==> config.mk <==
export PLATFORM = ihp-sg13g2
export DESIGN_NAME = sram_1rw_ctrl
export DESIGN_NICKNAME = d
export VERILOG_FILES = /design/src/rtl/sram_1rw_ctrl.sv
export SDC_FILE = /design/constraint.sdc
export NUM_CORES = 1
export LEC_CHECK = 0
export BUFFER_PORTS_ARGS = -buffer_cell sg13g2_buf_2
export CAP_MARGIN = 20
export CELL_PAD_IN_SITES_DETAIL_PLACEMENT = 0
export CELL_PAD_IN_SITES_GLOBAL_PLACEMENT = 1
export CORE_MARGIN = 30
export CORE_UTILIZATION = 34
export DETAILED_ROUTE_END_ITERATION = 10
export GPL_ROUTABILITY_DRIVEN = 0
export HOLD_SLACK_MARGIN = 0.1
export PLACE_DENSITY = 0.8
export SLEW_MARGIN = 20
export SYNTH_ARGS = -nofsm -noshare
export SYNTH_HDL_FRONTEND = slang
export SYNTH_SLANG_ARGS = --single-unit
==> constraint.sdc <==
create_clock -name clk -period 1.1 [get_ports clk]
set_clock_uncertainty 0.05 [all_clocks]
set_input_delay 0.055 -clock clk [delete_from_list [all_inputs] [get_ports clk]]
set_output_delay 0.055 -clock clk [all_outputs]
set_load 0.01 [all_outputs]
==> src/rtl/sram_1rw_ctrl.sv <==
// Valid/ready access controller for a single-port 1-cycle-latency SRAM macro.
// Optional SRAM_CTRL_RD_PIPE_EN registers read data once (3-cycle latency, 3-entry FIFO).
module sram_1rw_ctrl #(
  parameter int BITS       = 15,
  parameter int WORD_DEPTH = 4096,
  parameter int ADDR_WIDTH = 12
) (
  input  logic                  clk,
  input  logic                  rst_n,
  input  logic                  req_valid,
  output logic                  req_ready,
  input  logic                  req_we,
  input  logic [ADDR_WIDTH-1:0] req_addr,
  input  logic [BITS-1:0]       req_wdata,
  input  logic [BITS-1:0]       req_wmask,
  output logic                  rsp_valid,
  input  logic                  rsp_ready,
  output logic [BITS-1:0]       rsp_rdata,
  output logic                  rsp_err,
  output logic                  sram_ce,
  output logic                  sram_we,
  output logic [ADDR_WIDTH-1:0] sram_addr,
  output logic [BITS-1:0]       sram_wd,
  output logic [BITS-1:0]       sram_wmask,
  input  logic [BITS-1:0]       sram_rd
);

`ifdef SRAM_CTRL_RD_PIPE_EN
  localparam int DEPTH = 3;
`else
  localparam int DEPTH = 2;
`endif
  localparam int PW = (DEPTH > 2) ? 2 : 1;

  logic            fire, rd_fire, in_range;
  logic            push, pop, push_err;
  logic [BITS-1:0] push_rd;
  logic [1:0]      cnt, cnt_nxt, infl_cnt;
  logic [PW-1:0]   wr_ptr, rd_ptr;
  logic [BITS-1:0] fifo_data [DEPTH];
  logic            fifo_err  [DEPTH];

  function automatic logic [PW-1:0] nxt_ptr(input logic [PW-1:0] p);
    return (p == PW'(DEPTH - 1)) ? '0 : p + 1'b1;
  endfunction

  assign in_range  = 32'(req_addr) < 32'(WORD_DEPTH);
  // Ready depends only on registered occupancy so rsp_ready never reaches req_ready.
  assign req_ready = rst_n & (({1'b0, cnt} + {1'b0, infl_cnt}) < 3'(DEPTH));
  assign fire      = req_valid & req_ready;
  assign rd_fire   = fire & ~req_we;

  assign sram_ce    = fire & in_range;
  assign sram_we    = fire & req_we;
  assign sram_addr  = req_addr;
  assign sram_wd    = req_wdata;
  assign sram_wmask = req_wmask;

`ifdef SRAM_CTRL_RD_PIPE_EN
  logic [1:0]      infl, err_d;
  logic [BITS-1:0] rd_q;

  always_ff @(posedge clk or negedge rst_n) begin
    if (!rst_n) begin
      infl  <= '0;
      err_d <= '0;
      rd_q  <= '0;
    end else begin
      infl  <= {infl[0], rd_fire};
      err_d <= {err_d[0], rd_fire & ~in_range};
      rd_q  <= sram_rd;
    end
  end

  assign push     = infl[1];
  assign push_err = err_d[1];
  assign push_rd  = rd_q;
  assign infl_cnt = {1'b0, infl[0]} + {1'b0, infl[1]};
`else
  logic infl, err_d;

  always_ff @(posedge clk or negedge rst_n) begin
    if (!rst_n) begin
      infl  <= 1'b0;
      err_d <= 1'b0;
    end else begin
      infl  <= rd_fire;
      err_d <= rd_fire & ~in_range;
    end
  end

  assign push     = infl;
  assign push_err = err_d;
  assign push_rd  = sram_rd;
  assign infl_cnt = {1'b0, infl};
`endif

  assign rsp_valid = (cnt != 2'd0);
  assign pop       = rsp_valid & rsp_ready;
  assign rsp_rdata = fifo_data[rd_ptr];
  assign rsp_err   = fifo_err[rd_ptr];

  always_comb begin
    cnt_nxt = cnt;
    case ({push, pop})
      2'b10:   cnt_nxt = cnt + 2'd1;
      2'b01:   cnt_nxt = cnt - 2'd1;
      default: cnt_nxt = cnt;
    endcase
  end

  always_ff @(posedge clk or negedge rst_n) begin
    if (!rst_n) begin
      cnt    <= '0;
      wr_ptr <= '0;
      rd_ptr <= '0;
      for (int unsigned i = 0; i < DEPTH; i++) begin
        fifo_data[i] <= '0;
        fifo_err[i]  <= 1'b0;
      end
    end else begin
      cnt <= cnt_nxt;
      if (push) begin
        fifo_data[wr_ptr] <= push_err ? '0 : push_rd;
        fifo_err[wr_ptr]  <= push_err;
        wr_ptr            <= nxt_ptr(wr_ptr);
      end
      if (pop) rd_ptr <= nxt_ptr(rd_ptr);
    end
  end

endmodule

==> report_table.html, run 1 <==
<table>
<tr><th>Metric</th><th>Value</th></tr>
<tr><th colspan="2">Run status</th></tr>
<tr><td>Result of the run</td><td>finished, final reports clean</td></tr>
<tr><th colspan="2">Logic synthesis</th></tr>
<tr><td>Cells after synthesis</td><td>between 150 and 200</td></tr>
<tr><td>Cell type with the highest aggregate area in the netlist</td><td>dfrbpq_1</td></tr>
<tr><td>Synthesized net count</td><td>about 220</td></tr>
<tr><td>Mean instance size in the synthesized netlist</td><td>around 22 um2</td></tr>
<tr><td>Most frequent cells after synthesis</td><td>buf_1 (42), mux2_1 (41), dfrbpq_1 (37)</td></tr>
<tr><td>Count of cell types in the netlist</td><td>22</td></tr>
<tr><td>Yosys top cell area share</td><td>0.543</td></tr>
<tr><td>Netlist area before placement</td><td>around 0.0033 mm2</td></tr>
<tr><td>Area contributors post-synth</td><td>dfrbpq_1 (54%), mux2_1 (22%), buf_1 (9.1%)</td></tr>
<tr><td>Leading cell type by number of instances after synthesis</td><td>buf_1</td></tr>
<tr><td>Commonest register cell after synthesis</td><td>dfrbpq_1</td></tr>
<tr><td>Sequential share of the synthesized area</td><td>0.543</td></tr>
<tr><td>Number of warnings issued by yosys</td><td>1</td></tr>
<tr><td>Flops &amp; latches, synth</td><td>37</td></tr>
<tr><th colspan="2">Min path</th></tr>
<tr><td>Worst min-delay path class</td><td>flip-flop to flip-flop</td></tr>
<tr><th colspan="2">Timing</th></tr>
<tr><td>Final count of negative-setup-slack endpoints</td><td>0</td></tr>
<tr><td>Min Clock Period, post-route</td><td>~1.0 ns</td></tr>
<tr><td>Unrepaired setup endpoints after global routing</td><td>no</td></tr>
<tr><td>Number of max-fanout violations in the final report</td><td>0</td></tr>
<tr><td>Setup TNS</td><td>0 ns</td></tr>
<tr><td>Achievable Freq</td><td>0.972 GHz</td></tr>
<tr><td>Number of pins with negative max-slew slack in the final report</td><td>0</td></tr>
<tr><td>Max_slew headroom</td><td>0.907</td></tr>
<tr><td>Number of hold violations in the final report</td><td>0</td></tr>
<tr><td>Measured slew at the worst slew-check pin</td><td>about 0.23 ns</td></tr>
<tr><td>Share of the clock period used by the worst path after layout</td><td>0.935</td></tr>
<tr><th colspan="2">Critical path</th></tr>
<tr><td>Arrival time reported for the critical path endpoint</td><td>between 0.9 and 1 ns</td></tr>
<tr><td>Reg2reg start</td><td>infl</td></tr>
<tr><td>Startpoint-to-endpoint class of the critical path</td><td>flip-flop to primary output</td></tr>
<tr><td>Number of cells on the worst reg-to-reg path</td><td>3</td></tr>
<tr><td>Worst EP required</td><td>1.00 ns</td></tr>
<tr><td>First element of the critical path</td><td>infl</td></tr>
<tr><td>R2R Setup Slk</td><td>0.12 ns</td></tr>
<tr><td>Kind of launch point of the worst setup path</td><td>flip-flop</td></tr>
<tr><td>Crit path capture</td><td>sram_we</td></tr>
<tr><td>R2R Path End</td><td>fifo_data[28]</td></tr>
<tr><td>Highest fanout seen on the critical path</td><td>7</td></tr>
<tr><td>Kind of capture point of the worst setup path</td><td>primary output</td></tr>
<tr><th colspan="2">Global route</th></tr>
<tr><td>Initial antenna violation count</td><td>0</td></tr>
<tr><td>Wire length of the first global-routing pass</td><td>between 10,000 and 15,000 um</td></tr>
<tr><td>Largest net degree at the start of global routing</td><td>9</td></tr>
<tr><td>Via count of the first global-routing pass</td><td>roughly 1,500</td></tr>
<tr><td>Global-route total usage across every layer</td><td>0.0471</td></tr>
<tr><td>Gr ovfl total</td><td>0</td></tr>
<tr><th colspan="2">Floorplan</th></tr>
<tr><td>Standard-cell rows</td><td>26</td></tr>
<tr><td>Tap Count</td><td>0</td></tr>
<tr><td>Die area</td><td>0.0253 mm2</td></tr>
<tr><td>Boundary pin count</td><td>between 100 and 150</td></tr>
<tr><td>Chip width</td><td>roughly 160 um</td></tr>
<tr><td>Die height</td><td>159 um</td></tr>
<tr><td>Area inside the core boundary</td><td>0.00967 mm2</td></tr>
<tr><td>Starting density of the core</td><td>0.345</td></tr>
<tr><th colspan="2">Pwr</th></tr>
<tr><td>Leakage power summed over all cells</td><td>~360 nW</td></tr>
<tr><td>P per Cell Area</td><td>1070 mW/mm2</td></tr>
<tr><td>Peak ir drop on the vdd network</td><td>a little over 7 mV</td></tr>
<tr><th colspan="2">Clock network</th></tr>
<tr><td>Post-CTS setup buffer count</td><td>0</td></tr>
<tr><td>TritonCTS clock tree</td><td>built</td></tr>
<tr><td>Worst-path clk slew</td><td>0.04 ns</td></tr>
<tr><td>Clock Sinks</td><td>37</td></tr>
<tr><td>Clock buffers created by TritonCTS</td><td>9</td></tr>
<tr><td>Clock latency of the later-clocked register in the worst-skew pair</td><td>approximately 0.22 ns</td></tr>
<tr><td>Clock tree root buffer cell</td><td>buf_4</td></tr>
<tr><td>Maximum buffer depth of the clock tree</td><td>2</td></tr>
<tr><td>Number of H-tree levels</td><td>3</td></tr>
<tr><th colspan="2">Detailed routing</th></tr>
<tr><td>Number of optimization iterations in the first detailed-route pass</td><td>4</td></tr>
<tr><td>DRT iter0 DRCs</td><td>42</td></tr>
<tr><td>Number of antenna-violating nets in the routed design</td><td>0</td></tr>
<tr><td>DRC violations left</td><td>0</td></tr>
<tr><td>Total number of vias</td><td>between 1,000 and 1,500</td></tr>
<tr><td>Routed Metal3 length</td><td>roughly 4700 um</td></tr>
<tr><td>Via-to-Cell Ratio</td><td>roughly 5.2</td></tr>
<tr><td>Wire length the detailed router placed on Metal2</td><td>~4000 um</td></tr>
<tr><td>Average wire length per cell after detail routing</td><td>36.8 um</td></tr>
<tr><td>Metal4 wire length</td><td>about 15 um</td></tr>
<tr><td>Total Wirelength</td><td>between 8000 and 9000 um</td></tr>
<tr><th colspan="2">Layout</th></tr>
<tr><td>Post-layout nets</td><td>approximately 300</td></tr>
<tr><td>Growth of design area from synthesis to finish</td><td>37.3%</td></tr>
<tr><td>Antenna Cells</td><td>0</td></tr>
<tr><td>Summed area of non-filler cells in the final layout</td><td>~0.0046 mm2</td></tr>
<tr><td>Share of layout cells above drive strength 1</td><td>0.256</td></tr>
<tr><td>Final Instance Count excl. Fillers</td><td>between 200 and 250</td></tr>
<tr><th colspan="2">Placed design</th></tr>
<tr><td>Number of buffers added on ports</td><td>39</td></tr>
<tr><td>Number of cells in the design after placement</td><td>164</td></tr>
<tr><td>Area of placed instances</td><td>about 0.0034 mm2</td></tr>
<tr><td>Post-DP HPWL</td><td>between 4000 and 5000 um</td></tr>
<tr><th colspan="2">Run</th></tr>
<tr><td>Number of maximum-capacitance violations</td><td>0</td></tr>
</table>
worst max-delay path, cell delays in order (launching register included):
cell	delay (ns)
dfrbpq_1	0.24
nand2_1	0.09
and4_1	0.20
and2_1	0.10
buf_2	0.08
placed cells by master (no fill, tap or decap), types with 2 or more instances in the layout:
master / netlist / final
nor3_1: 2 / 2
buf_8: 3 / 2
buf_2: 1 / 42
inv_1: 2 / 5
mux2_1: 41 / 41
a21oi_1: 2 / 2
buf_4: 1 / 9
nor2b_1: 2 / 2
mux2_2: 6 / 6
xnor2_1: 2 / 2
buf_1: 42 / 14
and2_1: 2 / 2
dlygate4sd3_1: 0 / 62
nand2_1: 3 / 3
dfrbpq_1: 37 / 37
where the power goes:
group          internal (mW)  switching, mW
registers               2.61          0.196
clock network          0.307          0.297
logic                  0.960          0.527
total                   3.88           1.02
per-stage QoR:
step / util / hold slack, ns / power [mW] / worst slack [ns]
6_report: 0.474 / 0.223 / 4.90 / 0.0714
3_5_place_dp: 0.354 / 0.0600 / 4.20 / 0.102
3_3_place_gp: 0.353 / 0.0600 / 4.18 / 0.129
2_1_floorplan: - / 0.0578 / 3.71 / 0.259
4_1_cts: 0.474 / 0.222 / 4.99 / 0.0494
5_1_grt: 0.474 / 0.236 / 5.16 / 0.00288
flip-flops by register name, summed over array words and instances (netlist names):
register	cells
cnt	2
fifo_data	30
fifo_err	2
infl	1
rd_ptr	1
wr_ptr	1
routing by layer:
layer,vias up,part of all wire,track usage
Metal1,673,-,-
Metal2,554,0.46,0.100
Metal3,5,0.54,0.0887
Metal4,0,0.0017,0
Metal5,-,0,0
repair_timing:
item,in CTS,in global routing
resized for setup,0,1
endpoints found under the hold margin,77,0
setup endpoints to repair,0,1
hold buffers,62,0
final cells by class:
class                   count  area, um2
multi-input cells          67       1070
repair buffers            120       1540
clock inverters             3       16.3
clock buffers               9        131
inverters                   2       10.9
flip-flops and latches     37       1810
fillers                   547       5090
logic make-up (layout without fill, tap and decap cells):
family,count (synthesis),after routing,share of synthesized area
buf+inv,50,134,0.136
simple gates,15,15,0.0435
flops,37,37,0.543
xor+xnor,3,3,0.0130
mux,47,47,0.259
compound gates,2,2,0.00543
worst min-delay path by stage:
stage | start | endpoint | slack [ns] | cells past startpoint
detailed placement | req_addr[10] | sram_addr[10] | 0.06 | 0
finish | fifo_err[0] | fifo_err[0] | 0.22 | 1
CTS | rst_n | fifo_data[12] | 0.22 | 3
global placement | req_addr[10] | sram_addr[10] | 0.06 | 0
global route | rst_n | fifo_data[12] | 0.24 | 3
floorplan | req_we | infl | 0.06 | 1
Power figures use the tool's default switching activity.
==> run 2: changes to the inputs <==
Settings changed: GPL_TIMING_DRIVEN from default to 0.
==> run 2 against run 1 <==
Register-to-register slack worse by 0.04 ns; clock power is 2% higher; cell count rose by 17%; clock-buffer cell count did not move; maximum frequency is essentially flat; via count grew 8.4%; global-route usage up 0.21 points; die area stayed put; largest power group unchanged.
==> report_table.html, run 2 (synthesis results as in run 1) <==
<table>
<tr><th>Metric</th><th>Value</th></tr>
<tr><th colspan="2">Placed design</th></tr>
<tr><td>Area of placed instances</td><td>between 0.004 and 0.005 mm2</td></tr>
<tr><td>Post-DP HPWL</td><td>about 7600 um</td></tr>
<tr><td>Number of buffers added on ports</td><td>81</td></tr>
<tr><td>Number of cells in the design after placement</td><td>~250</td></tr>
<tr><th colspan="2">Critical path</th></tr>
<tr><td>Worst EP required</td><td>1.00 ns</td></tr>
<tr><td>Number of cells on the worst reg-to-reg path</td><td>6</td></tr>
<tr><td>Kind of capture point of the worst setup path</td><td>primary output</td></tr>
<tr><td>R2R Setup Slk</td><td>approximately 0.08 ns</td></tr>
<tr><td>Startpoint-to-endpoint class of the critical path</td><td>flip-flop to primary output</td></tr>
<tr><td>Highest fanout seen on the critical path</td><td>8</td></tr>
<tr><td>Arrival time reported for the critical path endpoint</td><td>a little over 0.9 ns</td></tr>
<tr><td>Kind of launch point of the worst setup path</td><td>flip-flop</td></tr>
<tr><th colspan="2">Clock network</th></tr>
<tr><td>TritonCTS clock tree</td><td>built</td></tr>
<tr><td>Number of H-tree levels</td><td>3</td></tr>
<tr><td>Clock latency of the later-clocked register in the worst-skew pair</td><td>~0.23 ns</td></tr>
<tr><td>Clock tree root buffer cell</td><td>buf_4</td></tr>
<tr><td>Clock buffers created by TritonCTS</td><td>9</td></tr>
<tr><td>Clock Sinks</td><td>37</td></tr>
<tr><td>Worst-path clk slew</td><td>0.04 ns</td></tr>
<tr><td>Maximum buffer depth of the clock tree</td><td>2</td></tr>
<tr><th colspan="2">Timing</th></tr>
<tr><td>Number of hold violations in the final report</td><td>0</td></tr>
<tr><td>Unrepaired setup endpoints after global routing</td><td>no</td></tr>
<tr><td>Min Clock Period, post-route</td><td>a little over 1 ns</td></tr>
<tr><td>Final count of negative-setup-slack endpoints</td><td>0</td></tr>
<tr><td>Number of max-fanout violations in the final report</td><td>0</td></tr>
<tr><td>Achievable Freq</td><td>just under 1 GHz</td></tr>
<tr><td>Max_slew headroom</td><td>0.908</td></tr>
<tr><td>Number of pins with negative max-slew slack in the final report</td><td>0</td></tr>
<tr><td>Measured slew at the worst slew-check pin</td><td>about 0.23 ns</td></tr>
<tr><td>Share of the clock period used by the worst path after layout</td><td>0.935</td></tr>
<tr><th colspan="2">Detailed routing</th></tr>
<tr><td>Total Wirelength</td><td>9160 um</td></tr>
<tr><td>Number of optimization iterations in the first detailed-route pass</td><td>3</td></tr>
<tr><td>Routed Metal3 length</td><td>about 4800 um</td></tr>
<tr><td>Total number of vias</td><td>about 1,300</td></tr>
<tr><td>Number of antenna-violating nets in the routed design</td><td>0</td></tr>
<tr><td>Average wire length per cell after detail routing</td><td>between 30 and 40 um</td></tr>
<tr><td>Wire length the detailed router placed on Metal2</td><td>between 4000 and 5000 um</td></tr>
<tr><td>Metal4 wire length</td><td>~44 um</td></tr>
<tr><td>DRT iter0 DRCs</td><td>approximately 50</td></tr>
<tr><td>DRC violations left</td><td>0</td></tr>
<tr><td>Via-to-Cell Ratio</td><td>roughly 4.8</td></tr>
<tr><th colspan="2">Layout</th></tr>
<tr><td>Growth of design area from synthesis to finish</td><td>40.5%</td></tr>
<tr><td>Share of layout cells above drive strength 1</td><td>0.392</td></tr>
<tr><td>Final Instance Count excl. Fillers</td><td>278</td></tr>
<tr><td>Largest register by flop count</td><td>fifo_data</td></tr>
<tr><td>Utilization after layout</td><td>0.485</td></tr>
<tr><td>Max FFs per register</td><td>30</td></tr>
<tr><td>Post-layout nets</td><td>~340</td></tr>
<tr><td>Summed area of non-filler cells in the final layout</td><td>~0.0047 mm2</td></tr>
<tr><td>Leading cell type in the layout, fill and taps excluded</td><td>buf_2</td></tr>
<tr><td>Antenna Cells</td><td>0</td></tr>
<tr><td>Largest regs</td><td>fifo_data x30, cnt x2, fifo_err x2</td></tr>
<tr><td>Number of filler cells placed in the layout</td><td>571</td></tr>
<tr><td>Most frequent cells in the layout</td><td>buf_2 (83), buf_1 (50), mux2_1 (41)</td></tr>
<tr><th colspan="2">Global route</th></tr>
<tr><td>Via count of the first global-routing pass</td><td>between 1,500 and 2,000</td></tr>
<tr><td>Initial antenna violation count</td><td>0</td></tr>
<tr><td>Wire length of the first global-routing pass</td><td>~13,000 um</td></tr>
<tr><td>Global-route total usage across every layer</td><td>0.0492</td></tr>
<tr><td>Gr ovfl total</td><td>0</td></tr>
<tr><td>Largest net degree at the start of global routing</td><td>9</td></tr>
<tr><th colspan="2">Floorplan</th></tr>
<tr><td>Die height</td><td>159 um</td></tr>
<tr><td>Standard-cell rows</td><td>26</td></tr>
<tr><td>Area inside the core boundary</td><td>about 0.0097 mm2</td></tr>
<tr><td>Tap Count</td><td>0</td></tr>
<tr><td>Chip width</td><td>between 150 and 200 um</td></tr>
<tr><td>Starting density of the core</td><td>0.345</td></tr>
<tr><td>Boundary pin count</td><td>approximately 120</td></tr>
<tr><td>Die area</td><td>0.0253 mm2</td></tr>
<tr><th colspan="2">Pwr</th></tr>
<tr><td>Peak ir drop on the vdd network</td><td>between 7 and 8 mV</td></tr>
<tr><td>Internal portion of total power</td><td>~4.0 mW</td></tr>
<tr><td>Share of power burned in registers</td><td>0.554</td></tr>
<tr><td>P per Cell Area</td><td>1080 mW/mm2</td></tr>
<tr><td>Leakage power summed over all cells</td><td>347 nW</td></tr>
<tr><td>Logic gate share of total power</td><td>0.325</td></tr>
<tr><td>Switching part of the total</td><td>0.213</td></tr>
<tr><td>Switching component of the power</td><td>1.08 mW</td></tr>
<tr><td>Clock share of power</td><td>0.121</td></tr>
<tr><th colspan="2">Run</th></tr>
<tr><td>Number of maximum-capacitance violations</td><td>0</td></tr>
<tr><th colspan="2">Run status</th></tr>
<tr><td>Result of the run</td><td>finished, final reports clean</td></tr>
<tr><th colspan="2">Min path</th></tr>
<tr><td>Worst min-delay path class</td><td>input port to asynchronous set/reset pin</td></tr>
</table>
-- run 2: cell count changes in the layout (fill, tap and decap cells not counted) --
cell,before,now
dlygate4sd3_1,62,19
buf_2,42,83
buf_1,14,50
buf_8,2,5
buf_16,0,2
buf_4,9,10
dfrbpq_1,37,36
dfrbpq_2,0,1
-- run 2: final timing paths --
path,start,endpoint
max,rd_ptr,rsp_rdata[11]
min,rst_n,wr_ptr
max reg2reg,infl,fifo_data[25]
min reg2reg,fifo_err[1],fifo_err[1]
max in group asynchronous,rst_n,fifo_data[8]
min in group clk,req_wmask[13],sram_wmask[13]
-- run 2: critical path, cell delays in order, from the launching register on --
cell and delay, ns:
dfrbpq_2 0.20, buf_8 0.09, buf_8 0.08, buf_16 0.08, mux2_1 0.16, buf_2 0.09
-- run 2: repair_timing --
item,4_1_cts,5_1_grt
pin swaps,0,1
hold buffers,19,0
gates resized for setup,9,3
endpoints found under the setup margin,25,23
setup buffers,0,3
cloned,0,0
hold endpoints to repair,35,0
-- run 2: power by group through the flow --
stage / sequential [mW] / combinational (mW) / clock, mW
after floorplan: 2.76 / 0.954 / 0
after global placement: 2.82 / 1.48 / 0
after detailed placement: 2.83 / 1.53 / 0
after CTS: 2.81 / 1.66 / 0.629
after global routing: 2.85 / 1.79 / 0.689
final: 2.81 / 1.65 / 0.614
-- run 2: final cells by class --
| type | instances | area [um2] | area share |
|---|---|---|---|
| Clock inverter | 3 | 16.3 | 0.00348 |
| Buffer | 48 | 468 | 0.0998 |
| Inverter | 2 | 10.9 | 0.00232 |
| Timing Repair Buffer | 112 | 1180 | 0.252 |
| Multi-Input combinational cell | 67 | 1070 | 0.228 |
| Clock buffer | 9 | 131 | 0.0278 |
| Sequential cell | 37 | 1810 | 0.387 |
-- run 2: through the flow --
stage	setup WS, ns	hold WS (ns)	power [mW]	TNS, ns
global placement	0.0494	0.124	4.30	0
floorplan	0.259	0.0578	3.71	0
finish	0.0717	0.167	5.07	0
global route	0.00470	0.190	5.33	0
detailed placement	-0.0913	0.124	4.36	-1.53
CTS	0.0127	0.188	5.10	0
-- run 2: layer usage --
metal / vias to the layer above / part of all wire / GRT usage
Metal1: 755 / - / -
Metal2: 574 / 0.47 / 0.105
Metal3: 7 / 0.53 / 0.0921
Metal4: 0 / 0.0048 / 0
Metal5: - / 0 / 0
==> run 3: changes to the inputs <==
Settings changed: GPL_TIMING_DRIVEN 0 to 1, REMOVE_ABC_BUFFERS from default to 1.
==> run 3 against run 2 <==
Critical path depth did not move; global-route usage rose by 0.80 points; combinational power fell by 8%; sequential power barely moved; cell count fell by 17%; core utilization fell by 1.8 points; setup slack improved by 0.0042 ns; register-to-register slack improved by 0.13 ns; clock-buffer cell count did not move; maximum frequency rose by 0.41%; final area fell by 3.7%; sequential share of layout area rose by 1.5 points; critical path type is now input port to primary output; critical endpoint is now req_ready; largest power group unchanged.
==> report_table.html, run 3 (synthesis results as in run 1) <==
<table>
<tr><th>Metric</th><th>Value</th></tr>
<tr><th colspan="2">Timing</th></tr>
<tr><td>Share of the clock period used by the worst path after layout</td><td>0.931</td></tr>
<tr><td>Final count of negative-setup-slack endpoints</td><td>0</td></tr>
<tr><td>Achievable Freq</td><td>between 0.9 and 1 GHz</td></tr>
<tr><td>Number of max-fanout violations in the final report</td><td>0</td></tr>
<tr><td>Measured slew at the worst slew-check pin</td><td>0.228 ns</td></tr>
<tr><td>Number of hold violations in the final report</td><td>0</td></tr>
<tr><td>Max_slew headroom</td><td>0.909</td></tr>
<tr><td>Unrepaired setup endpoints after global routing</td><td>no</td></tr>
<tr><td>Min Clock Period, post-route</td><td>~1.0 ns</td></tr>
<tr><td>Setup TNS</td><td>0 ns</td></tr>
<tr><td>Number of pins with negative max-slew slack in the final report</td><td>0</td></tr>
<tr><th colspan="2">Floorplan</th></tr>
<tr><td>Die height</td><td>about 160 um</td></tr>
<tr><td>Die area</td><td>0.0253 mm2</td></tr>
<tr><td>Standard-cell rows</td><td>26</td></tr>
<tr><td>Chip width</td><td>about 160 um</td></tr>
<tr><td>Boundary pin count</td><td>124</td></tr>
<tr><td>Tap Count</td><td>0</td></tr>
<tr><td>Area inside the core boundary</td><td>between 0.009 and 0.01 mm2</td></tr>
<tr><td>Starting density of the core</td><td>0.345</td></tr>
<tr><th colspan="2">Detailed routing</th></tr>
<tr><td>Number of optimization iterations in the first detailed-route pass</td><td>4</td></tr>
<tr><td>Via-to-Cell Ratio</td><td>between 6 and 7</td></tr>
<tr><td>DRT iter0 DRCs</td><td>34</td></tr>
<tr><td>Number of antenna-violating nets in the routed design</td><td>0</td></tr>
<tr><td>Average wire length per cell after detail routing</td><td>~47 um</td></tr>
<tr><td>DRC violations left</td><td>0</td></tr>
<tr><td>Total Wirelength</td><td>around 11,000 um</td></tr>
<tr><td>Total number of vias</td><td>about 1,400</td></tr>
<tr><th colspan="2">Critical path</th></tr>
<tr><td>Startpoint-to-endpoint class of the critical path</td><td>input port to primary output</td></tr>
<tr><td>Number of cells on the worst reg-to-reg path</td><td>3</td></tr>
<tr><td>Kind of launch point of the worst setup path</td><td>input port</td></tr>
<tr><td>R2R Path End</td><td>fifo_data[18]</td></tr>
<tr><td>Arrival time reported for the critical path endpoint</td><td>between 0.9 and 1 ns</td></tr>
<tr><td>Family of cells with the greatest summed delay on the critical path</td><td>buffers and inverters</td></tr>
<tr><td>Slowest-stage cell, CP</td><td>dlygate4sd3_1</td></tr>
<tr><td>Highest fanout seen on the critical path</td><td>8</td></tr>
<tr><td>Worst EP required</td><td>1.00 ns</td></tr>
<tr><td>Crit path cell chain</td><td>dlygate4sd3_1, buf_2, buf_2, and3_1, buf_2</td></tr>
<tr><td>Kind of capture point of the worst setup path</td><td>primary output</td></tr>
<tr><td>Cell repeated most along the worst path</td><td>buf_2</td></tr>
<tr><td>Biggest cell delay along the critical path</td><td>0.34 ns</td></tr>
<tr><td>Buffering stage count on the worst path with inverters included</td><td>4</td></tr>
<tr><td>Reg2reg start</td><td>infl</td></tr>
<tr><td>R2R Setup Slk</td><td>between 0.2 and 0.25 ns</td></tr>
<tr><th colspan="2">Layout</th></tr>
<tr><td>Largest register by flop count</td><td>fifo_data</td></tr>
<tr><td>Share of layout cells above drive strength 1</td><td>0.278</td></tr>
<tr><td>Leading cell type in the layout, fill and taps excluded</td><td>dlygate4sd3_1</td></tr>
<tr><td>Growth of design area from synthesis to finish</td><td>35.3%</td></tr>
<tr><td>Post-layout nets</td><td>291</td></tr>
<tr><td>Max FFs per register</td><td>30</td></tr>
<tr><td>Antenna Cells</td><td>0</td></tr>
<tr><td>Largest regs</td><td>fifo_data x30, cnt x2, fifo_err x2</td></tr>
<tr><td>Most frequent cells in the layout</td><td>dlygate4sd3_1 (61), buf_2 (42), mux2_1 (41)</td></tr>
<tr><td>Number of filler cells placed in the layout</td><td>between 500 and 600</td></tr>
<tr><th colspan="2">Clock network</th></tr>
<tr><td>Number of H-tree levels</td><td>3</td></tr>
<tr><td>Worst-path clk slew</td><td>0.04 ns</td></tr>
<tr><td>Clock buffers created by TritonCTS</td><td>9</td></tr>
<tr><td>TritonCTS clock tree</td><td>built</td></tr>
<tr><td>Clock Sinks</td><td>37</td></tr>
<tr><td>Maximum buffer depth of the clock tree</td><td>2</td></tr>
<tr><td>Clock tree root buffer cell</td><td>buf_4</td></tr>
<tr><td>Clock latency of the later-clocked register in the worst-skew pair</td><td>0.22 ns</td></tr>
<tr><th colspan="2">Global route</th></tr>
<tr><td>Initial antenna violation count</td><td>0</td></tr>
<tr><td>Gr ovfl total</td><td>0</td></tr>
<tr><td>Via count of the first global-routing pass</td><td>approximately 1,700</td></tr>
<tr><td>Largest net degree at the start of global routing</td><td>9</td></tr>
<tr><td>Global-route total usage across every layer</td><td>0.0571</td></tr>
<tr><td>Wire length of the first global-routing pass</td><td>14,900 um</td></tr>
<tr><th colspan="2">Run</th></tr>
<tr><td>Number of maximum-capacitance violations</td><td>0</td></tr>
<tr><th colspan="2">Placed design</th></tr>
<tr><td>Post-DP HPWL</td><td>6020 um</td></tr>
<tr><td>Number of buffers added on ports</td><td>39</td></tr>
<tr><th colspan="2">Pwr</th></tr>
<tr><td>P per Cell Area</td><td>about 1100 mW/mm2</td></tr>
<tr><td>Leakage power summed over all cells</td><td>around 370 nW</td></tr>
<tr><td>Total power draw</td><td>between 4 and 5 mW</td></tr>
<tr><td>Peak ir drop on the vdd network</td><td>just over 6 mV</td></tr>
<tr><th colspan="2">Min path</th></tr>
<tr><td>Worst min-delay path endpoint</td><td>fifo_err[0]</td></tr>
<tr><td>Launch point of the worst hold path</td><td>fifo_err[0]</td></tr>
<tr><td>Worst min-delay path class</td><td>flip-flop to flip-flop</td></tr>
<tr><td>Number of cells on the worst hold path</td><td>1</td></tr>
<tr><th colspan="2">Run status</th></tr>
<tr><td>Result of the run</td><td>finished, final reports clean</td></tr>
</table>
==> run 3: layout make-up <==
type | instances | area (um2) | share of cell area
Multi-Input combinational cell | 67 | 1070 | 0.237
Inverter | 2 | 10.9 | 0.00241
Clock buffer | 9 | 131 | 0.0289
Timing Repair Buffer | 112 | 1470 | 0.326
Clock inverter | 3 | 16.3 | 0.00361
Sequential cell | 37 | 1820 | 0.402
==> run 3: per-layer routing <==
| metal | part of all wire | vias to the layer above | wire length (um) | global-route usage |
|---|---|---|---|---|
| Metal5 | 0.021 | - | 223 | 0.00412 |
| Metal4 | 0.050 | 20 | 536 | 0.0117 |
| Metal3 | 0.38 | 26 | 4060 | 0.0822 |
| Metal2 | 0.55 | 692 | 5910 | 0.138 |
| Metal1 | - | 656 | - | - |
==> run 3: worst register-to-register path, stage by stage, from the launching register on <==
cell      delay (ns)
dfrbpq_2        0.23
nor2b_2         0.13
buf_1           0.17
mux2_1          0.19
==> run 3: through the flow <==
step | hold slack [ns] | cell area (um2) | setup WS (ns) | instances | util
finish | 0.225 | 4520 | 0.0760 | 230 | 0.467
global route | 0.244 | 4520 | 0.0189 | 230 | 0.467
CTS | 0.228 | 4510 | 0.0168 | 230 | 0.466
detailed placement | 0.0603 | 3370 | 0.144 | 157 | 0.348
global placement | 0.0603 | 3370 | 0.162 | 157 | 0.348
floorplan | 0.0578 | 2890 | 0.122 | 106 | -
==> run 3: repair_timing <==
| item | in CTS | in global routing |
|---|---|---|
| endpoints found under the hold margin | 79 | 0 |
| resized for setup | 0 | 3 |
| setup buffers | 0 | 0 |
| endpoints found under the setup margin | 0 | 13 |
| hold buffers | 61 | 0 |
==> run 3: worst max-delay path by stage <==
stage	end	slack, ns	startpoint	cells past startpoint
after global placement	fifo_data[16]	0.16	infl	3
after floorplan	fifo_data[15]	0.12	infl	2
final	req_ready	0.08	rst_n	5
after CTS	rsp_rdata[10]	0.02	rd_ptr	3
after detailed placement	fifo_data[26]	0.14	infl	3
after global routing	sram_we	0.02	infl	4
==> run 3: report_power, final <==
group	switching (mW)	internal (mW)
sequential	0.215	2.62
combinational	0.539	0.969
clock	0.296	0.308
total	1.05	3.89
